This design was run with modified .lib files in place of the original ASAP7 PDK's. Gate delays, capacitances and power were changed (see the excerpt below), so these are not the results of the original ASAP7. The PDK's .lef, .gds and wire RC files are unchanged.

<file path="config.mk">
export PLATFORM = asap7
export DESIGN_NAME = pid_term_scheduler_flat
export DESIGN_NICKNAME = d
export VERILOG_FILES = /design/src/rtl/pid_pkg.sv /design/src/rtl/pid_term_scheduler_if.sv /design/src/rtl/pid_serial_mul.sv /design/src/rtl/pid_term_scheduler.sv /design/src/flat_wrapper.sv
export SDC_FILE = /design/constraint.sdc
export NUM_CORES = 1
export LEC_CHECK = 0
export BC_NLDM_LIB_FILES = /design/modified/asap7sc7p5t_AO_RVT_FF_nldm_211120.lib /design/modified/asap7sc7p5t_INVBUF_RVT_FF_nldm_220122.lib /design/modified/asap7sc7p5t_OA_RVT_FF_nldm_211120.lib /design/modified/asap7sc7p5t_SIMPLE_RVT_FF_nldm_211120.lib /design/modified/asap7sc7p5t_SEQ_RVT_FF_nldm_220123.lib
export BUFFER_PORTS_ARGS = -buffer_cell BUFx2_ASAP7_75t_R
export CELL_PAD_IN_SITES_DETAIL_PLACEMENT = 1
export CELL_PAD_IN_SITES_GLOBAL_PLACEMENT = 2
export CORE_MARGIN = 2
export CORE_UTILIZATION = 30
export CORNER = BC
export CTS_BUF_LIST = BUFx16f_ASAP7_75t_R
export CTS_CLUSTER_SIZE = 24
export DETAILED_ROUTE_END_ITERATION = 10
export PLACE_DENSITY = 0.76
export SLEW_MARGIN = 0
export SYNTH_ARGS = -nofsm -noshare
export SYNTH_HDL_FRONTEND = slang
export SYNTH_HIERARCHICAL = 1
export SYNTH_MINIMUM_KEEP_SIZE = 0
export SYNTH_SLANG_ARGS = --single-unit
</file>
<file path="constraint.sdc">
# times in ps, capacitances in fF
create_clock -name clk -period 480 [get_ports clk]
set_input_delay 72 -clock clk [delete_from_list [all_inputs] [get_ports clk]]
set_output_delay 72 -clock clk [all_outputs]
set_load 0.5 [all_outputs]
</file>
<file path="src/rtl/pid_pkg.sv">
// Shared widths, FSM state type and the saturation helper for the PID scheduler.
package pid_pkg;

    localparam int ERR_W = 6;
    localparam int SUM_W = 8;
    localparam int ACC_W = 16;
    localparam int OUT_W = 8;

    typedef enum logic [2:0] {
        IDLE  = 3'd0,
        MUL_P = 3'd1,
        MUL_I = 3'd2,
        MUL_D = 3'd3,
        DONE  = 3'd4
    } pid_state_t;

    // Clamp a signed accumulator-wide value to the two's-complement range of
    // 'width' bits. The result is still ACC_W wide; callers truncate it.
    function automatic logic signed [ACC_W-1:0] sat(input logic signed [ACC_W-1:0] value,
                                                    input int width);
        int v;
        int hi;
        int lo;
        v  = int'(value);
        hi = (1 << (width - 1)) - 1;
        lo = -hi - 1;
        if (v > hi) begin
            v = hi;
        end else if (v < lo) begin
            v = lo;
        end
        return ACC_W'(v);
    endfunction

endpackage

</file>
<file path="src/rtl/pid_term_scheduler_if.sv">
// Error-sample in / actuator-command out bundle of the PID scheduler.
// Handshake: a sample on e (with the gains) is taken on a rising clk edge where
// ena, sample_valid and ready are all high; sample_valid while ready is low is
// dropped and flagged on overrun. u_valid is a one-cycle pulse marking a new u;
// there is no back-pressure on the output side.
interface pid_term_scheduler_if;
    import pid_pkg::*;

    logic                    ena;
    logic                    sample_valid;
    logic signed [ERR_W-1:0] e;
    logic        [ERR_W-1:0] K_p;
    logic        [ERR_W-1:0] K_i;
    logic        [ERR_W-1:0] K_d;
    logic                    ready;
    logic                    u_valid;
    logic signed [OUT_W-1:0] u;
    logic                    overrun;

    modport master (
        output ena, sample_valid, e, K_p, K_i, K_d,
        input  ready, u_valid, u, overrun
    );

    modport slave (
        input  ena, sample_valid, e, K_p, K_i, K_d,
        output ready, u_valid, u, overrun
    );

endinterface

</file>
<file path="src/rtl/pid_serial_mul.sv">
// Shared repeated-addition multiplier: adds 'operand' into acc once per enabled
// cycle while its down-counter is non-zero. 'done' marks the last addition.
module pid_serial_mul
    import pid_pkg::*;
(
    input  logic                    clk,
    input  logic                    rst_n,
    input  logic                    ena,
    input  logic                    start,
    input  logic                    preload,
    input  logic signed [ACC_W-1:0] acc_init,
    input  logic signed [ACC_W-1:0] operand,
    input  logic        [ERR_W-1:0] count,
    output logic signed [ACC_W-1:0] acc,
    output logic                    done
);

    logic [ERR_W-1:0] cnt;
    logic             busy;

    assign busy = (cnt != '0);
    assign done = (cnt == ERR_W'(1));

    // Accumulate while counting down; start reloads the count for the next term
    // on the same edge as the previous term's last addition.
    always_ff @(posedge clk) begin
        if (!rst_n) begin
            acc <= '0;
            cnt <= '0;
        end else if (ena) begin
            if (preload) begin
                acc <= acc_init;
            end else if (busy) begin
                acc <= acc + operand;
            end
            if (start) begin
                cnt <= count;
            end else if (busy) begin
                cnt <= cnt - ERR_W'(1);
            end
        end
    end

endmodule

</file>
<file path="src/rtl/pid_term_scheduler.sv">
// Runs one PID update per accepted error sample, time-sharing a single serial
// multiplier across the P, I and D terms, then scales and saturates into u.
module pid_term_scheduler
    import pid_pkg::*;
#(
    parameter int SHIFT = 4
) (
    input  logic                 clk,
    input  logic                 rst_n,
    pid_term_scheduler_if.slave  bus,
    output pid_state_t           fsm_state
);

    localparam int DIFF_W = ERR_W + 1;

    pid_state_t state;
    pid_state_t next_state;

    logic        [ERR_W-1:0]  k_p_q;
    logic        [ERR_W-1:0]  k_i_q;
    logic        [ERR_W-1:0]  k_d_q;
    logic signed [SUM_W-1:0]  e_sum;
    logic signed [ERR_W-1:0]  e_prev;
    logic signed [DIFF_W-1:0] diff;
    logic signed [OUT_W-1:0]  u;
    logic                     u_valid;
    logic                     overrun;

    logic                     accept;
    logic signed [ACC_W-1:0]  sum_wide;
    logic signed [DIFF_W-1:0] diff_next;
    logic                     mul_start;
    logic        [ERR_W-1:0]  mul_count;
    logic signed [ACC_W-1:0]  mul_operand;
    logic signed [ACC_W-1:0]  mul_acc;
    logic                     mul_done;

    assign accept    = bus.ena && bus.sample_valid && (state == IDLE);
    assign sum_wide  = ACC_W'(e_sum) + ACC_W'(bus.e);
    assign diff_next = DIFF_W'(bus.e) - DIFF_W'(e_prev);

    // State register; everything freezes while ena is low.
    always_ff @(posedge clk) begin
        if (!rst_n) begin
            state <= IDLE;
        end else if (bus.ena) begin
            state <= next_state;
        end
    end

    // Next state: zero-gain terms are skipped by jumping straight to the next
    // term with a non-zero gain (or DONE).
    always_comb begin
        next_state = state;
        case (state)
            IDLE: begin
                if (accept) begin
                    if (bus.K_p != '0)      next_state = MUL_P;
                    else if (bus.K_i != '0) next_state = MUL_I;
                    else if (bus.K_d != '0) next_state = MUL_D;
                    else                    next_state = DONE;
                end
            end
            MUL_P: begin
                if (mul_done) begin
                    if (k_i_q != '0)      next_state = MUL_I;
                    else if (k_d_q != '0) next_state = MUL_D;
                    else                  next_state = DONE;
                end
            end
            MUL_I: begin
                if (mul_done) begin
                    if (k_d_q != '0) next_state = MUL_D;
                    else             next_state = DONE;
                end
            end
            MUL_D: begin
                if (mul_done) next_state = DONE;
            end
            DONE:    next_state = IDLE;
            default: next_state = IDLE;
        endcase
    end

    // Multiplier control: load the count of the term being entered and pick the
    // operand of the term currently running.
    always_comb begin
        mul_count   = '0;
        mul_operand = '0;
        case (next_state)
            MUL_P:   mul_count = (state == IDLE) ? bus.K_p : k_p_q;
            MUL_I:   mul_count = (state == IDLE) ? bus.K_i : k_i_q;
            MUL_D:   mul_count = (state == IDLE) ? bus.K_d : k_d_q;
            default: mul_count = '0;
        endcase
        mul_start = (next_state != state) && (mul_count != '0);
        case (state)
            MUL_P:   mul_operand = ACC_W'(e_prev);
            MUL_I:   mul_operand = ACC_W'(e_sum);
            MUL_D:   mul_operand = ACC_W'(diff);
            default: mul_operand = '0;
        endcase
    end

    pid_serial_mul u_mul (
        .clk      (clk),
        .rst_n    (rst_n),
        .ena      (bus.ena),
        .start    (mul_start),
        .preload  (accept),
        .acc_init ('0),
        .operand  (mul_operand),
        .count    (mul_count),
        .acc      (mul_acc),
        .done     (mul_done)
    );

    // Sample state, overrun flag and the scaled, saturated output.
    always_ff @(posedge clk) begin
        if (!rst_n) begin
            k_p_q   <= '0;
            k_i_q   <= '0;
            k_d_q   <= '0;
            e_sum   <= '0;
            e_prev  <= '0;
            diff    <= '0;
            u       <= '0;
            u_valid <= 1'b0;
            overrun <= 1'b0;
        end else if (bus.ena) begin
            if (accept) begin
                k_p_q  <= bus.K_p;
                k_i_q  <= bus.K_i;
                k_d_q  <= bus.K_d;
                e_sum  <= SUM_W'(sat(sum_wide, SUM_W));
                diff   <= diff_next;
                e_prev <= bus.e;
            end
            if (bus.sample_valid && (state != IDLE)) begin
                overrun <= 1'b1;
            end
            u_valid <= (state == DONE);
            if (state == DONE) begin
                u <= OUT_W'(sat(mul_acc >>> SHIFT, OUT_W));
            end
        end else begin
            u_valid <= 1'b0;
        end
    end

    assign bus.ready   = (state == IDLE);
    assign bus.u_valid = u_valid;
    assign bus.u       = u;
    assign bus.overrun = overrun;
    assign fsm_state   = state;

endmodule

</file>
<file path="src/flat_wrapper.sv">
// flat-port wrapper written by rule: the top's interface ports become plain ports
module pid_term_scheduler_flat import pid_pkg::*;
#(
    parameter int SHIFT = 4
)
  (clk, rst_n, fsm_state, bus_ena, bus_sample_valid, bus_e, bus_K_p, bus_K_i, bus_K_d, bus_ready, bus_u_valid, bus_u, bus_overrun);
  pid_term_scheduler_if bus_i ();
  input  logic clk;
  input  logic rst_n;
  output pid_state_t fsm_state;
  input wire logic [$bits(bus_i.ena)-1:0] bus_ena;
  input wire logic [$bits(bus_i.sample_valid)-1:0] bus_sample_valid;
  input wire logic [$bits(bus_i.e)-1:0] bus_e;
  input wire logic [$bits(bus_i.K_p)-1:0] bus_K_p;
  input wire logic [$bits(bus_i.K_i)-1:0] bus_K_i;
  input wire logic [$bits(bus_i.K_d)-1:0] bus_K_d;
  output wire logic [$bits(bus_i.ready)-1:0] bus_ready;
  output wire logic [$bits(bus_i.u_valid)-1:0] bus_u_valid;
  output wire logic [$bits(bus_i.u)-1:0] bus_u;
  output wire logic [$bits(bus_i.overrun)-1:0] bus_overrun;
  assign bus_i.ena = bus_ena;
  assign bus_i.sample_valid = bus_sample_valid;
  assign bus_i.e = bus_e;
  assign bus_i.K_p = bus_K_p;
  assign bus_i.K_i = bus_K_i;
  assign bus_i.K_d = bus_K_d;
  assign bus_ready = bus_i.ready;
  assign bus_u_valid = bus_i.u_valid;
  assign bus_u = bus_i.u;
  assign bus_overrun = bus_i.overrun;
  pid_term_scheduler #(.SHIFT(SHIFT)) u_core (.clk(clk), .rst_n(rst_n), .bus(bus_i), .fsm_state(fsm_state));
endmodule
</file>
<file path="asap7_excerpts/config.mk">
# From asap7/config.mk (excerpt)
# The design's config.mk overrides what is set with ?=.
export DONT_USE_CELLS          = *x1p*_ASAP7* *xp*_ASAP7*
export DONT_USE_CELLS          += SDF* ICG*
export IO_PLACER_H             ?= M4
export IO_PLACER_V             ?= M5
export MIN_ROUTING_LAYER       ?= M2
export MIN_CLK_ROUTING_LAYER   ?= M4
export MAX_ROUTING_LAYER       ?= M7
</file>
<file path="asap7_excerpts/tech.lef">
# From asap7/lef/asap7_tech_1x_201209.lef (excerpt)
LAYER M1
  TYPE ROUTING ;
  DIRECTION VERTICAL ;
  PITCH 0.036 ;
  WIDTH 0.018 ;
END M1
LAYER M2
  TYPE ROUTING ;
  DIRECTION HORIZONTAL ;
  WIDTH 0.018 ;
  PITCH 0.045 0.036 ;
END M2
LAYER M3
  TYPE ROUTING ;
  DIRECTION VERTICAL ;
  PITCH 0.036 ;
  WIDTH 0.018 ;
END M3
LAYER M4
  TYPE ROUTING ;
  DIRECTION HORIZONTAL ;
  PITCH 0.048 ;
  WIDTH 0.024 ;
END M4
LAYER M5
  TYPE ROUTING ;
  DIRECTION VERTICAL ;
  PITCH 0.048 ;
  WIDTH 0.024 ;
END M5
LAYER M6
  TYPE ROUTING ;
  DIRECTION HORIZONTAL ;
  PITCH 0.064 ;
  WIDTH 0.032 ;
END M6
LAYER M7
  TYPE ROUTING ;
  DIRECTION VERTICAL ;
  PITCH 0.064 ;
  WIDTH 0.032 ;
  TYPE ROUTING ;
  DIRECTION VERTICAL ;
END M7
# From asap7/lef/asap7sc7p5t_28_R_1x_220121a.lef (excerpt)
SITE asap7sc7p5t
  CLASS CORE ;
  SIZE 0.054 BY 0.270 ;
END asap7sc7p5t
</file>
<file path="asap7_excerpts/setRC.tcl">
# From asap7/setRC.tcl (excerpt)
# Resistance in kohm and capacitance in fF, per um of wire. Final timing uses extracted values instead.
set_layer_rc -layer M2 -resistance 4.62311E-02 -capacitance 1.84542E-01
set_layer_rc -layer M3 -resistance 3.63251E-02 -capacitance 1.53955E-01
set_layer_rc -layer M4 -resistance 2.03083E-02 -capacitance 1.89434E-01
set_layer_rc -layer M5 -resistance 1.93005E-02 -capacitance 1.71593E-01
set_layer_rc -layer M6 -resistance 1.18619E-02 -capacitance 1.76146E-01
set_layer_rc -layer M7 -resistance 1.25311E-02 -capacitance 1.47030E-01
set_wire_rc -signal -resistance 3.23151E-02 -capacitance 1.73323E-01
set_wire_rc -clock -resistance 5.13971E-02 -capacitance 1.44549E-01
</file>
<file path="asap7_excerpts/modified/cells.lib">
/* modified .lib (not the original values) */
/* An excerpt, not the whole library; the values are the modified ones that the flow read. Cells:
   for some kinds of gate, the type with the most instances after synthesis of the first run. Some
   cells of the worst setup path after synthesis of the first run are included. Some of that path's
   arcs have their delay table, with only the index points near the path's slews and loads. Where
   several tables fit an arc's edges, the slowest sets its delay; tables that set no delay on this
   path are left out. The other tables are samples, cut to their first index points. All files have
   the units and conditions of the first. Everything else is left out. */
/* /design/modified/asap7sc7p5t_AO_RVT_FF_nldm_211120.lib (modified) */
library (asap7sc7p5t_AO_RVT_FF_nldm_211120) {
  delay_model : table_lookup;
  capacitive_load_unit (1,ff);
  leakage_power_unit : "1pW";
  time_unit : "1ps";
  voltage_unit : "1V";
  nom_voltage : 0.77;
  lu_table_template (delay_template_7x7_x1) {
    variable_1 : input_net_transition;
    variable_2 : total_output_net_capacitance;
  }
  cell (AO21x1_ASAP7_75t_R) {
    area : 0.08748;
    leakage_power () {
      value : 63.1516;
    }
    pin (Y) {
      direction : output;
      function : "(A1 * A2) + (B)";
      timing () {
        related_pin : "B";
        timing_sense : positive_unate;
        timing_type : combinational;
        when : "(!A1 * A2)";
        cell_rise (delay_template_7x7_x1) {
          index_1 ("5, 10, 20");
          index_2 ("0.72, 1.44");
          values ( \
            "9.82585, 11.8538", \
            "11.2402, 13.2415", \
            "13.2556, 15.2983" \
          );
        }
      }
    }
    pin (A1) {
      direction : input;
      capacitance : 0.570407;
    }
    pin (A2) {
      direction : input;
      capacitance : 0.583439;
    }
    pin (B) {
      direction : input;
      capacitance : 0.583706;
    }
  }
}
/* /design/modified/asap7sc7p5t_INVBUF_RVT_FF_nldm_220122.lib (modified) */
library (asap7sc7p5t_INVBUF_RVT_FF_nldm_211120) {
  lu_table_template (delay_template_7x7_x1) {
    variable_1 : input_net_transition;
    variable_2 : total_output_net_capacitance;
  }
  cell (BUFx2_ASAP7_75t_R) {
    area : 0.0729;
    leakage_power () {
      value : 60.0152;
    }
    pin (Y) {
      direction : output;
      function : "A";
      timing () {
        related_pin : "A";
        timing_sense : positive_unate;
        timing_type : combinational;
        cell_fall (delay_template_7x7_x1) {
          index_1 ("10, 20, 40");
          index_2 ("5.76, 11.52");
          values ( \
            "21.2416, 28.2509", \
            "24.41, 31.3767", \
            "29.4732, 36.5314" \
          );
        }
      }
    }
    pin (A) {
      direction : input;
      capacitance : 0.628976;
    }
  }
  cell (INVx1_ASAP7_75t_R) {
    area : 0.04374;
    leakage_power () {
      value : 17.2866;
    }
    pin (Y) {
      direction : output;
      function : "!A";
    }
    pin (A) {
      direction : input;
      capacitance : 0.574321;
    }
  }
  cell (INVx2_ASAP7_75t_R) {
    area : 0.05832;
    pin (Y) {
      direction : output;
      function : "!A";
      timing () {
        related_pin : "A";
        timing_sense : negative_unate;
        timing_type : combinational;
        cell_fall (delay_template_7x7_x1) {
          index_1 ("5, 10, 20");
          index_2 ("2.88, 5.76");
          values ( \
            "4.03287, 6.23292", \
            "5.00517, 7.25179", \
            "6.39967, 9.19815" \
          );
        }
      }
    }
    pin (A) {
      direction : input;
      capacitance : 1.10918;
    }
  }
}
/* /design/modified/asap7sc7p5t_OA_RVT_FF_nldm_211120.lib (modified) */
library (asap7sc7p5t_OA_RVT_FF_nldm_211120) {
  lu_table_template (delay_template_7x7_x1) {
    variable_1 : input_net_transition;
    variable_2 : total_output_net_capacitance;
  }
  power_lut_template (power_template_7x7_x1) {
    variable_1 : input_transition_time;
    variable_2 : total_output_net_capacitance;
  }
  cell (OA211x2_ASAP7_75t_R) {
    area : 0.11664;
    leakage_power () {
      value : 52.7376;
    }
    pin (Y) {
      direction : output;
      function : "(A1 * B * C) + (A2 * B * C)";
      internal_power () {
        related_pin : "C";
        when : "(!A1 * A2 * B)";
        rise_power (power_template_7x7_x1) {
          index_1 ("5, 10, 20");
          index_2 ("1.44, 2.88, 5.76");
          values ( \
            "0.258802, 0.265568, 0.275981", \
            "0.256402, 0.262939, 0.273442", \
            "0.253423, 0.258945, 0.262166" \
          );
        }
      }
    }
    pin (A1) {
      direction : input;
      capacitance : 0.551989;
    }
    pin (A2) {
      direction : input;
      capacitance : 0.581827;
    }
    pin (B) {
      direction : input;
      capacitance : 0.445757;
    }
    pin (C) {
      direction : input;
      capacitance : 0.456206;
    }
  }
  cell (OAI21x1_ASAP7_75t_R) {
    area : 0.11664;
    pin (Y) {
      direction : output;
      function : "(!A1 * !A2) + (!B)";
      timing () {
        related_pin : "A1";
        timing_sense : negative_unate;
        timing_type : combinational;
        cell_rise (delay_template_7x7_x1) {
          index_1 ("20, 40, 80");
          index_2 ("0.72, 1.44, 2.88");
          values ( \
            "9.42994, 11.3193, 14.5456", \
            "12.1971, 14.6548, 18.7956", \
            "16.1213, 19.2989, 24.7103" \
          );
        }
      }
    }
    pin (A1) {
      direction : input;
      capacitance : 1.26399;
    }
    pin (A2) {
      direction : input;
      capacitance : 1.1005;
    }
    pin (B) {
      direction : input;
      capacitance : 1.40647;
    }
  }
}
/* /design/modified/asap7sc7p5t_SIMPLE_RVT_FF_nldm_211120.lib (modified) */
library (asap7sc7p5t_SIMPLE_RVT_FF_nldm_250407) {
  lu_table_template (delay_template_7x7) {
    variable_1 : input_net_transition;
    variable_2 : total_output_net_capacitance;
  }
  power_lut_template (power_template_7x7) {
    variable_1 : input_transition_time;
    variable_2 : total_output_net_capacitance;
  }
  cell (AND2x2_ASAP7_75t_R) {
    area : 0.08748;
    cell_leakage_power : 39.2975;
    leakage_power () {
      value : 39.2975;
    }
    pin (Y) {
      direction : output;
      function : "(A * B)";
      timing () {
        related_pin : "B";
        timing_sense : positive_unate;
        timing_type : combinational;
        cell_rise (delay_template_7x7) {
          index_1 ("5, 10");
          index_2 ("1.44, 2.88");
          values ( \
            "13.9705, 16.3814", \
            "15.3671, 17.7676" \
          );
        }
      }
    }
    pin (A) {
      direction : input;
      capacitance : 0.616424;
    }
    pin (B) {
      direction : input;
      capacitance : 0.628942;
    }
  }
  cell (FAx1_ASAP7_75t_R) {
    area : 0.20412;
    cell_leakage_power : 103.255;
    leakage_power () {
      value : 103.255;
    }
    pin (CON) {
      direction : output;
      function : "(!A * !B) + (!A * !CI) + (!B * !CI)";
      timing () {
        related_pin : "A";
        timing_sense : negative_unate;
        timing_type : combinational;
        cell_rise (delay_template_7x7) {
          index_1 ("5, 10, 20");
          index_2 ("0.72, 1.44, 2.88");
          values ( \
            "12.2201, 15.5086, 22.0133", \
            "13.3983, 16.6979, 23.222", \
            "15.5537, 18.8531, 25.3936" \
          );
        }
      }
    }
    pin (SN) {
      direction : output;
      function : "(A * B * !CI) + (A * !B * CI) + (!A * B * CI) + (!A * !B * !CI)";
    }
    pin (A) {
      direction : input;
      capacitance : 1.73679;
    }
    pin (B) {
      direction : input;
      capacitance : 1.90568;
    }
    pin (CI) {
      direction : input;
      capacitance : 1.4036;
    }
  }
  cell (NAND2x1_ASAP7_75t_R) {
    area : 0.08748;
    cell_leakage_power : 28.4789;
    leakage_power () {
      value : 28.4789;
    }
    pin (Y) {
      direction : output;
      function : "(!A) + (!B)";
      internal_power () {
        related_pin : "B";
        rise_power (power_template_7x7) {
          index_1 ("5, 10");
          index_2 ("0.72, 1.44, 2.88");
          values ( \
            "0.209784, 0.229361, 0.247274", \
            "0.191335, 0.208321, 0.228077" \
          );
        }
      }
    }
    pin (A) {
      direction : input;
      capacitance : 1.11135;
    }
    pin (B) {
      direction : input;
      capacitance : 1.11297;
    }
  }
  cell (NAND3x2_ASAP7_75t_R) {
    area : 0.2916;
    pin (Y) {
      direction : output;
      function : "(!A) + (!B) + (!C)";
      timing () {
        related_pin : "C";
        timing_sense : negative_unate;
        timing_type : combinational;
        cell_rise (delay_template_7x7) {
          index_1 ("40, 80");
          index_2 ("2.88, 5.76");
          values ( \
            "20.5834, 24.649", \
            "28.1478, 33.3273" \
          );
        }
      }
    }
    pin (A) {
      direction : input;
      capacitance : 2.97783;
    }
    pin (B) {
      direction : input;
      capacitance : 2.90557;
    }
    pin (C) {
      direction : input;
      capacitance : 2.69582;
    }
  }
  cell (NOR2x1_ASAP7_75t_R) {
    area : 0.08748;
    cell_leakage_power : 31.1936;
    leakage_power () {
      value : 31.1936;
    }
    pin (Y) {
      direction : output;
      function : "(!A * !B)";
      timing () {
        related_pin : "A";
        timing_sense : negative_unate;
        timing_type : combinational;
        cell_rise (delay_template_7x7) {
          index_1 ("5, 10, 20");
          index_2 ("0.72, 1.44, 2.88");
          values ( \
            "5.62883, 7.19599, 10.2612", \
            "6.63989, 8.25707, 11.3376", \
            "7.94246, 9.87059, 13.2935" \
          );
        }
      }
    }
    pin (A) {
      direction : input;
      capacitance : 1.01318;
    }
    pin (B) {
      direction : input;
      capacitance : 1.0269;
    }
  }
  cell (OR2x2_ASAP7_75t_R) {
    area : 0.08748;
    cell_leakage_power : 52.3315;
    leakage_power () {
      value : 52.3315;
    }
    pin (Y) {
      direction : output;
      function : "(A) + (B)";
    }
    pin (A) {
      direction : input;
      capacitance : 0.505225;
    }
    pin (B) {
      direction : input;
      capacitance : 0.503397;
    }
  }
  cell (OR3x1_ASAP7_75t_R) {
    area : 0.08748;
    pin (Y) {
      direction : output;
      function : "(A) + (B) + (C)";
      timing () {
        related_pin : "C";
        timing_sense : positive_unate;
        timing_type : combinational;
        cell_rise (delay_template_7x7) {
          index_1 ("20, 40");
          index_2 ("0.72, 1.44, 2.88");
          values ( \
            "13.5602, 15.5262, 19.1711", \
            "16.3765, 18.333, 21.9685" \
          );
        }
      }
    }
    pin (A) {
      direction : input;
      capacitance : 0.575252;
    }
    pin (B) {
      direction : input;
      capacitance : 0.539605;
    }
    pin (C) {
      direction : input;
      capacitance : 0.568716;
    }
  }
  cell (TIELOx1_ASAP7_75t_R) {
    area : 0.04374;
    cell_leakage_power : 1.14819;
    leakage_power () {
      value : 1.14819;
    }
    pin (L) {
      direction : output;
      function : "0";
    }
  }
  cell (XNOR2x2_ASAP7_75t_R) {
    area : 0.16038;
    cell_leakage_power : 77.1825;
    leakage_power () {
      value : 77.1825;
    }
    pin (Y) {
      direction : output;
      function : "(A * B) + (!A * !B)";
      timing () {
        related_pin : "A";
        timing_sense : non_unate;
        timing_type : combinational;
        cell_rise (delay_template_7x7) {
          index_1 ("5, 10");
          index_2 ("1.44, 2.88");
          values ( \
            "18.6618, 20.7024", \
            "19.7016, 21.7472" \
          );
        }
      }
    }
    pin (A) {
      direction : input;
      capacitance : 1.00648;
    }
    pin (B) {
      direction : input;
      capacitance : 0.943336;
    }
  }
}
/* /design/modified/asap7sc7p5t_SEQ_RVT_FF_nldm_220123.lib (modified) */
library (asap7sc7p5t_SEQ_RVT_FF_nldm_220123) {
  lu_table_template (delay_template_7x7) {
    variable_1 : input_net_transition;
    variable_2 : total_output_net_capacitance;
  }
  power_lut_template (passive_power_template_7x1) {
    variable_1 : input_transition_time;
  }
  cell (DFFHQNx1_ASAP7_75t_R) {
    area : 0.2916;
    leakage_power () {
      value : 111.517;
    }
    pin (QN) {
      direction : output;
      function : "IQN";
      timing () {
        related_pin : "CLK";
        timing_sense : non_unate;
        timing_type : rising_edge;
        cell_fall (delay_template_7x7) {
          index_1 ("5, 10");
          index_2 ("2.88, 5.76, 11.52");
          values ( \
            "49.8786, 60.5106, 78.2437", \
            "51.714, 62.3448, 80.0603" \
          );
        }
      }
    }
    pin (CLK) {
      direction : input;
      capacitance : 0.54289;
      internal_power () {
        when : "(!D * !QN)";
        fall_power (passive_power_template_7x1) {
          index_1 ("5, 10, 20");
          values ( \
            "0.649645, 0.644401, 0.639734" \
          );
        }
      }
    }
    pin (D) {
      direction : input;
      capacitance : 0.646204;
    }
    ff (IQN,IQNN) {
      clocked_on : "CLK";
      next_state : "!D";
    }
  }
}
</file>
(results with the modified .lib)
* Use of the excerpt's cells after synthesis of the first run
** Instances and area
- DFFHQNx1 :: count 74, area of all instances 21.578 um^2
- INVx1 :: count 72, area of all instances 3.149 um^2
- NAND2x1 :: count 70, area of all instances 6.124 um^2
- OA211x2 :: count 67, area of all instances 7.815 um^2
- AO21x1 :: count 55, area of all instances 4.811 um^2
- AND2x2 :: count 35, area of all instances 3.062 um^2
- BUFx2 :: count 31, area of all instances 2.260 um^2
- XNOR2x2 :: count 22, area of all instances 3.528 um^2
- NOR2x1 :: count 21, area of all instances 1.837 um^2
- OR2x2 :: count 13, area of all instances 1.137 um^2
- FAx1 :: count 10, area of all instances 2.041 um^2
- OAI21x1 :: count 8, area of all instances 0.933 um^2
- OR3x1 :: count 8, area of all instances 0.700 um^2
- INVx2 :: count 3, area of all instances 0.175 um^2
- NAND3x2 :: count 1, area of all instances 0.292 um^2
- TIELOx1 :: count 1, area of all instances 0.044 um^2
- types not in the excerpt (27) :: count 163, area of all instances 19.304 um^2
- total :: count 654, area of all instances 78.790 um^2

* Slew, load and delay along the worst setup path after synthesis of the first run
Ideal clock, no wire load.
** Launch
- Kind :: register -> register
- Clock arrival at the launching flip-flop :: 0.0 ps
** Arcs
- DFFHQNx1 :: arc CLK -> QN, edge in and out rise -> fall, input slew 0.0 ps, fanout 5, output load 5.46 fF, cell delay 57.6 ps, arrival at the output 57.6 ps
- NAND3x2 :: arc C -> Y, edge in and out fall -> rise, input slew 44.2 ps, fanout 7, output load 5.27 fF, cell delay 24.9 ps, arrival at the output 82.4 ps
- OR3x1 :: arc C -> Y, edge in and out rise -> rise, input slew 28.1 ps, fanout 1, output load 1.45 fF, cell delay 16.7 ps, arrival at the output 99.1 ps
- BUFx6f :: arc A -> Y, edge in and out rise -> rise, input slew 10.5 ps, fanout 9, output load 6.92 fF, cell delay 15.3 ps, arrival at the output 114.5 ps
- INVx2 :: arc A -> Y, edge in and out rise -> fall, input slew 10.4 ps, fanout 6, output load 4.68 fF, cell delay 6.5 ps, arrival at the output 120.9 ps
- OA211x2 :: arc B -> Y, edge in and out fall -> fall, input slew 8.8 ps, fanout 3, output load 2.38 fF, cell delay 23.2 ps, arrival at the output 144.1 ps
- OR3x1 :: arc B -> Y, edge in and out fall -> fall, input slew 11.1 ps, fanout 4, output load 3.20 fF, cell delay 25.9 ps, arrival at the output 170.0 ps
- BUFx6f :: arc A -> Y, edge in and out fall -> fall, input slew 19.0 ps, fanout 10, output load 6.48 fF, cell delay 18.3 ps, arrival at the output 188.3 ps
- AND3x1 :: arc B -> Y, edge in and out fall -> fall, input slew 9.3 ps, fanout 1, output load 0.90 fF, cell delay 12.2 ps, arrival at the output 200.6 ps
- AOI211x1 :: arc B -> Y, edge in and out fall -> rise, input slew 6.7 ps, fanout 2, output load 1.24 fF, cell delay 11.2 ps, arrival at the output 211.7 ps
- AND4x1 :: arc C -> Y, edge in and out rise -> rise, input slew 17.6 ps, fanout 1, output load 1.00 fF, cell delay 23.2 ps, arrival at the output 235.0 ps
- AOI21x1 :: arc A2 -> Y, edge in and out rise -> fall, input slew 11.7 ps, fanout 3, output load 1.83 fF, cell delay 9.1 ps, arrival at the output 244.1 ps
- BUFx2 :: arc A -> Y, edge in and out fall -> fall, input slew 14.3 ps, fanout 10, output load 7.17 fF, cell delay 24.3 ps, arrival at the output 268.4 ps
- OAI21x1 :: arc A1 -> Y, edge in and out fall -> rise, input slew 20.9 ps, fanout 2, output load 1.16 fF, cell delay 10.7 ps, arrival at the output 279.1 ps
- AO21x1 :: arc B -> Y, edge in and out rise -> rise, input slew 13.0 ps, fanout 1, output load 0.45 fF, cell delay 11.1 ps, arrival at the output 290.2 ps
- AO32x1 :: arc B1 -> Y, edge in and out rise -> rise, input slew 6.1 ps, fanout 1, output load 0.63 fF, cell delay 16.0 ps, arrival at the output 306.2 ps
- AND2x2 :: arc B -> Y, edge in and out rise -> rise, input slew 8.9 ps, fanout 1, output load 0.65 fF, cell delay 13.7 ps, arrival at the output 319.9 ps
** End of the path
- Data arrival time :: 319.9 ps
- Required time :: 462.0 ps
- Setup slack :: 142.1 ps

(results with the modified .lib)
==> impl_metrics.py, run 1 <==
metrics = {
    "status": {
        "outcome": "finished, final reports clean",
    },
    "power": {
        "power.switching_mw": 0.3798,
        "peakVddDrop_uv": 5617,
        "power_mw": 1.104,
        "comb_power_share_pct": 40.3,
        "seqPwrFrac_pct": 26.5,
        "power.share.switching_pct": 34.40,
        "p_leak_nw": 34.66,
        "p_int_mw": 0.7244,
        "clkPwrFrac_pct": 33.2,
        "p_per_area_mw_per_mm2": 12660,
    },
    "clock_network": {
        "cts_tree": "built",
        "cts_setup_buffers": 0,
        "cts_buffers": 9,
        "ctsHoldBuffers": 0,
        "cts_root_buffer": "BUFx16f",
        "cts_buffer_depth": 2,
        "cts_sinks": 74,
        "clk_pin_slew_worst_paths_ps": 10,
        "clk_latency_ps": 43,
        "cts_max_level": 3,
        "cts_resized": 0,
    },
    "grt": {
        "grt_usage_pct": 5.291,
        "grt_pass1_wl_um": 2846,
        "grt_pass1_vias": 5625,
        "grt_max_degree": 73,
        "grt_overflow": 0,
    },
    "synth": {
        "yosysWarningCount": 34,
        "synth-compound-area-share_pct": 31.20,
        "yosysTopAreaCellShare_pct": 27.39,
        "synth_area_um2": 78.79,
        "async_flop_share_pct": 0,
        "synth.distinct_cells": 43,
        "ys_ff_latch": 74,
        "synthFlopType": "DFFHQNx1",
        "synth_area_leaders": "DFFHQNx1 (27%), OA211x2 (9.9%), NAND2x1 (7.8%)",
        "synth-simple-area-share_pct": 23.24,
        "post_synth.cell_area_avg_um2": 0.1205,
        "synth_fa_ha_area_share_pct": 4.090,
        "synth_top_area_cell": "DFFHQNx1",
        "synth_xor_area_share_pct": 6.347,
        "yosysSeqAreaShare_pct": 27.39,
        "synth_comb_area_leader": "compound AO/OA/AOI/OAI gates",
        "syn_inst": 654,
    },
    "finish": {
        "diodes": 0,
        "seq_area_um2": 21.58,
        "fin_cells": 814,
        "nFillCells": 1505,
        "fin_nets": 729,
        "final_cell_mix": "DFFHQNx1 (74), INVx1 (72), NAND2x1 (70)",
        "layout_commonest_cell": "DFFHQNx1",
        "area_delta_synth_final_pct": 10.71,
        "multiInputGateArea_um2": 51.12,
        "drive_gt1_share_pct": 38.94,
        "stdcell_area_um2": 87.23,
    },
    "critical_path": {
        "endpoint_kind": "flop",
        "crit_type": "flop to flop",
        "cp.required_ps": 509,
        "r2r-start": "u_core/fsm_state[0]",
        "rr_endpoint": "u_core/u_mul/cnt[2]",
        "path_max_fanout": 13,
        "reg2reg_depth": 13,
        "critPathLaunchType": "flop",
        "arrival_ps": 416,
        "r2r_slack_ps": 93,
    },
    "detailed_routing": {
        "ant_nets": 0,
        "route.detailed.drc": 0,
        "vias": 5892,
        "wl_per_cell_um": 2.188,
        "drtIter0Drc": 225,
        "drtPass1Iterations": 4,
        "wirelength_um": 1781,
        "viasPerCell": 7.238,
    },
    "floorplanning": {
        "coreArea_um2": 257.2,
        "die_area_um2": 408.2,
        "num_io_pins": 42,
        "rows": 59,
        "die_h_um": 20.21,
        "start_util_pct": 30.63,
        "die_w_um": 20.21,
    },
    "hold_path": {
        "min_path_type": "flop to flop",
        "whs_path_depth": 2,
        "hold_path_end": "u_core/bus.overrun",
        "hold_start": "u_core/bus.overrun",
    },
    "timing": {
        "finalSetupViolCount": 0,
        "max_freq_ghz": 2.582,
        "slew_viol_final": 0,
        "max_slew.worst_pin.slew_ps": 185.4,
        "hold_viol": 0,
        "tns_ps": 0,
        "min_period_ps": 387.3,
        "finalClockSkew_ps": 7.992,
        "relSlewSlack_pct": 42.06,
        "rsz0062_at_grt": "false",
        "period_share_pct": 80.70,
    },
    "placement": {
        "dp_hpwl_um": 1311,
        "place.gp.congestion": 0.5555,
        "dpl_cell_area_um2": 83.59,
        "port-buffer-count": 41,
        "place_inst": 798,
    },
    "job": {
        "maxCapViolCount": 0,
    },
}
power groups by stage:
| stage | sequential [mW] | clock [mW] | combinational (mW) |
|---|---|---|---|
| 2_1_floorplan | 0.294 | 0 | 0.410 |
| 5_1_grt | 0.295 | 0.378 | 0.467 |
| 4_1_cts | 0.293 | 0.370 | 0.446 |
| 6_report | 0.293 | 0.366 | 0.445 |
| 3_3_place_gp | 0.298 | 0 | 0.441 |
| 3_5_place_dp | 0.298 | 0 | 0.445 |
per-layer routing:
metal | global-route usage (%) | share of wire [%] | wire length, µm
M2 | 12.34 | 43 | 773
M3 | 10.33 | 48 | 853
M4 | 1.849 | 6.6 | 118
M5 | 1.217 | 2.0 | 36
M6 | 0 | 0 | 0
M7 | 0 | 0 | 0
worst max-delay path by stage:
| stage | startpoint | to | slack, ps | depth (start not counted) |
|---|---|---|---|---|
| after floorplan | u_core/fsm_state[1] | u_core/u_mul/cnt[5] | 142 | 16 |
| after global placement | bus_ena | u_core/u_mul/cnt[2] | 88 | 15 |
| after detailed placement | bus_ena | u_core/u_mul/cnt[5] | 82 | 16 |
| after CTS | u_core/fsm_state[0] | u_core/u_mul/cnt[2] | 96 | 13 |
| after global routing | u_core/fsm_state[0] | u_core/u_mul/cnt[2] | 78 | 13 |
| final | u_core/fsm_state[0] | u_core/u_mul/cnt[2] | 93 | 13 |
Yosys cell counts (all sizes together) (13+ instances only):
library cell,instances
INV,75
DFFHQN,74
NAND2,70
OA211,67
AO21,55
OA21,43
AND2,36
BUF,35
AND3,30
XNOR2,24
NOR2,21
OR2,14
AO22,13
per-stage QoR:
stage | worst slack, ps | util, % | hold WS, ps
2_1_floorplan | 142.1 | - | 43.27
3_3_place_gp | 88.38 | 32.50 | 44.73
3_5_place_dp | 82.05 | 32.50 | 45.08
4_1_cts | 96.11 | 33.92 | 42.14
5_1_grt | 78.31 | 33.92 | 42.86
6_report | 92.66 | 33.92 | 45.71
worst max-delay path: stages, from the launching register on:
cell and delay [ps]:
DFFHQNx1 88, INVx1 33, NAND2x1 21, AOI211x1 15, OR3x1 43, OA211x2 32, AO21x1 18, AOI211x1 12
AOI21x1 27, INVx1 17, AND3x1 20, AO21x1 11, AO22x1 16, AND2x2 14
cell type report:
cell class	count	share of cell area, %
tap	118	3.945
multi-input combinational	469	58.60
clock inverter	7	0.8691
timing repair buffer	46	3.928
tie	16	0.8023
clock buffer	9	3.309
sequential	74	24.74
inverter	75	3.811
state kept, by name (all words and copies together), names as in the netlist:
| register | flops |
|---|---|
| u_core/u_mul/cnt | 6 |
| u_core/u_mul/acc | 16 |
| u_core/bus.u_valid | 1 |
| u_core/k_p_q | 6 |
| u_core/bus.u | 8 |
| u_core/fsm_state | 3 |
| u_core/k_d_q | 6 |
| u_core/diff | 7 |
| u_core/k_i_q | 6 |
| u_core/e_prev | 6 |
| u_core/e_sum | 8 |
| u_core/bus.overrun | 1 |
kinds of logic after synthesis:
| logic type | count (synthesis) |
|---|---|
| other | 1 |
| flip-flops | 74 |
| buffers and inverters | 110 |
| AND/OR/NAND/NOR | 200 |
| adder cells (fa/ha/maj) | 19 |
| XOR/XNOR | 31 |
| AO/OA/AOI/OAI | 219 |
(Power assumes the default switching activity.)
==> run 2: changes to the inputs <==
- ABC_AREA: not set -> 1
- PLACE_DENSITY: 0.76 -> 0.77
- clock period: 480 -> 370 ps (I/O delays scaled with it)
(results with the modified .lib)
==> run 2 against run 1 <==
  * Clock skew shrank 3.1 ps
  * First-iteration DRC count fell by 67%
  * Non-clock buffer count rose by 1
  * Critical path depth is 1 higher
  * Clock-buffer cell count unchanged
  * Worst setup slack worse by 57 ps
  * Maximum frequency rose by 16%
  * Sequential power increased by 26%
  * Synthesized area grew 12%
  * Utilization rose by 0.16 points
  * Cell count grew 15%
  * Critical endpoint is now u_core/u_mul/acc[8]
==> impl_metrics.py, run 2 <==
metrics = {
    "synth": {
        "synth.distinct_cells": 39,
        "yosysSeqAreaShare_pct": 24.56,
        "synth_xor_area_share_pct": 4.929,
        "synth_fa_ha_area_share_pct": 2.323,
        "synthFlopType": "DFFHQNx1",
        "synth-simple-area-share_pct": 26.83,
        "syn_inst": 761,
        "post_synth.cell_area_avg_um2": 0.1155,
        "yosysMostFrequentCell": "INVx1",
        "ys_ff_latch": 74,
        "synth-compound-area-share_pct": 32.54,
        "synth_area_um2": 87.86,
        "yosysWarningCount": 34,
        "synth_comb_area_leader": "compound AO/OA/AOI/OAI gates",
        "synth_area_leaders": "DFFHQNx1 (25%), OA21x2 (9.5%), NAND2x1 (8.2%)",
        "synth_top_area_cell": "DFFHQNx1",
        "synthTopCellsByCount": "INVx1 (125), NAND2x1 (82), OA21x2 (82)",
        "async_flop_share_pct": 0,
        "yosysTopAreaCellShare_pct": 24.56,
    },
    "clock_network": {
        "cts_resized": 0,
        "cts_max_level": 3,
        "cts_tree": "built",
        "cts_buffers": 9,
        "cts_setup_buffers": 0,
        "ctsHoldBuffers": 0,
        "clk_pin_slew_worst_paths_ps": 11,
        "cts_sinks": 74,
        "cts_buffer_depth": 2,
        "cts_root_buffer": "BUFx16f",
        "clk_latency_ps": 41,
    },
    "grt": {
        "grt_overflow": 0,
        "grt_usage_pct": 5.216,
        "grt_pass1_vias": 5829,
        "grt_max_degree": 42,
        "grt_pass1_wl_um": 3046,
    },
    "power": {
        "peakVddDrop_uv": 4878,
        "p_per_area_mw_per_mm2": 14860,
        "p_leak_nw": 36.23,
        "power_mw": 1.442,
    },
    "floorplanning": {
        "die_h_um": 21.11,
        "rows": 62,
        "num_io_pins": 42,
        "coreArea_um2": 284.7,
        "start_util_pct": 30.86,
        "die_area_um2": 445.8,
        "die_w_um": 21.11,
    },
    "timing": {
        "hold_viol": 0,
        "fin_hold_ws_ps": 27.15,
        "min_period_ps": 334.8,
        "finalClockSkew_ps": 4.940,
        "tns_ps": 0,
        "rsz0062_at_grt": "false",
        "finalSetupViolCount": 0,
        "period_share_pct": 90.47,
        "relSlewSlack_pct": 64.47,
        "fin_ws_ps": 35.24,
        "max_slew.worst_pin.slew_ps": 113.7,
        "max_freq_ghz": 2.987,
        "slew_viol_final": 0,
    },
    "critical_path": {
        "arrival_ps": 362,
        "critPathLaunchType": "flop",
        "crit_type": "flop to flop",
        "critPathTopFamily": "compound AO/OA/AOI/OAI gates",
        "cp_common_cell": "NOR2x1",
        "endpoint_kind": "flop",
        "cp_slowest_cell": "DFFHQNx1",
        "crit_chain": "NOR2x2, NAND2x1, NOR2x1, AO21x1, AO21x1, XOR2x2, NOR2x1, INVx1, NOR2x1, NOR2x1, OA21x2, XOR2x2, NAND2x1, AOI21x1",
        "critPathMaxStageDelay_ps": 71,
        "critPathBufInv": 1,
        "path_max_fanout": 14,
        "cp.required_ps": 398,
    },
    "finish": {
        "finish.utilization_pct": 34.08,
        "area_delta_synth_final_pct": 10.44,
        "diodes": 0,
        "stdcell_area_um2": 97.03,
        "largest_register_ffs": 16,
        "nFillCells": 1746,
        "layout_commonest_cell": "INVx1",
        "fin_nets": 849,
        "drive_gt1_share_pct": 28.68,
        "regMostFlops": "u_core/u_mul/acc",
        "final_cell_mix": "INVx1 (126), NAND2x1 (82), OA21x2 (82)",
        "top_regs": "u_core/u_mul/acc x16, u_core/bus.u x8, u_core/e_sum x8",
        "fin_cells": 940,
    },
    "hold_path": {
        "min_path_type": "primary input to flop",
    },
    "detailed_routing": {
        "vias": 6159,
        "wl_m3_um": 919,
        "drtIter0Drc": 74,
        "wl_per_cell_um": 2.037,
        "wl_m4_um": 82,
        "drtPass1Iterations": 3,
        "viasPerCell": 6.552,
        "wirelength_um": 1915,
        "route.detailed.drc": 0,
        "route.layer.m2.wl_um": 881,
        "ant_nets": 0,
    },
    "placement": {
        "place_ws_ps": 32.30,
        "place.gp.congestion": 0.5504,
        "dpl_cell_area_um2": 93.62,
        "port-buffer-count": 41,
        "dp_hpwl_um": 1476,
        "place_inst": 924,
    },
    "status": {
        "outcome": "finished, final reports clean",
    },
    "job": {
        "maxCapViolCount": 0,
    },
}
-- run 2: cell types whose count changed in the layout (fill, tap and decap cells not counted), sizes merged, moves of 39 or more --
cell / before / now
AOI21: 4 / 48
NOR2: 21 / 81
OA211: 67 / 14
INV: 82 / 135
OAI21: 8 / 53
OA21: 43 / 82
-- run 2: path summary, 6_finish.rpt --
path / from / endpoint / slack (ps) / cells after the start
worst max-delay path: u_core/fsm_state[0] / u_core/u_mul/acc[8] / 35 / 14
worst min-delay path: bus_K_p[0] / u_core/k_p_q[0] / 27 / 2
worst max register to register: u_core/fsm_state[0] / u_core/u_mul/acc[8] / 35 / 14
worst min register to register: u_core/diff[5] / u_core/diff[5] / 45 / 2
-- run 2: metal layers --
metal  global-route usage (%)  vias up  part of all wire, %
M1                          -     2543                    -
M2                      12.56     3440                   46
M3                      10.22      141                   48
M4                      1.371       35                  4.3
M5                      1.098        0                  1.7
M6                          0        0                    0
M7                          0        -                    0
-- run 2: cell families after synthesis --
logic type,Yosys count
AO/OA/AOI/OAI,261
XOR/XNOR,27
adder cells (fa/ha/maj),10
buffers and inverters,151
flip-flops,74
other,1
AND/OR/NAND/NOR,237
-- run 2: area by class of cell --
cell class	instances	area [µm²]	share of cell area, %
multi-input cells	535	58.54	60.33
flip-flops and latches	74	21.58	22.24
inverters	128	5.672	5.845
well taps	124	3.616	3.727
repair buffers	47	3.514	3.621
clock buffers	9	2.887	2.975
tie cells	16	0.6998	0.7213
clock inverters	7	0.5249	0.5409
-- run 2: where the power goes --
group	internal, mW	leakage (nW)	switching (mW)
Clock	0.303	2.22	0.154
Sequential	0.333	8.92	0.0359
Combinational	0.282	25.1	0.334
-- run 2: worst register-to-register path, stage delays in order, from the launching register on --
cell and delay, ps:
DFFHQNx1 71, NOR2x2 20, NAND2x1 20, NOR2x1 12, AO21x1 18, AO21x1 50
XOR2x2 46, NOR2x1 15, INVx1 7, NOR2x1 6, NOR2x1 9, OA21x2 14
XOR2x2 21, NAND2x1 6, AOI21x1 9
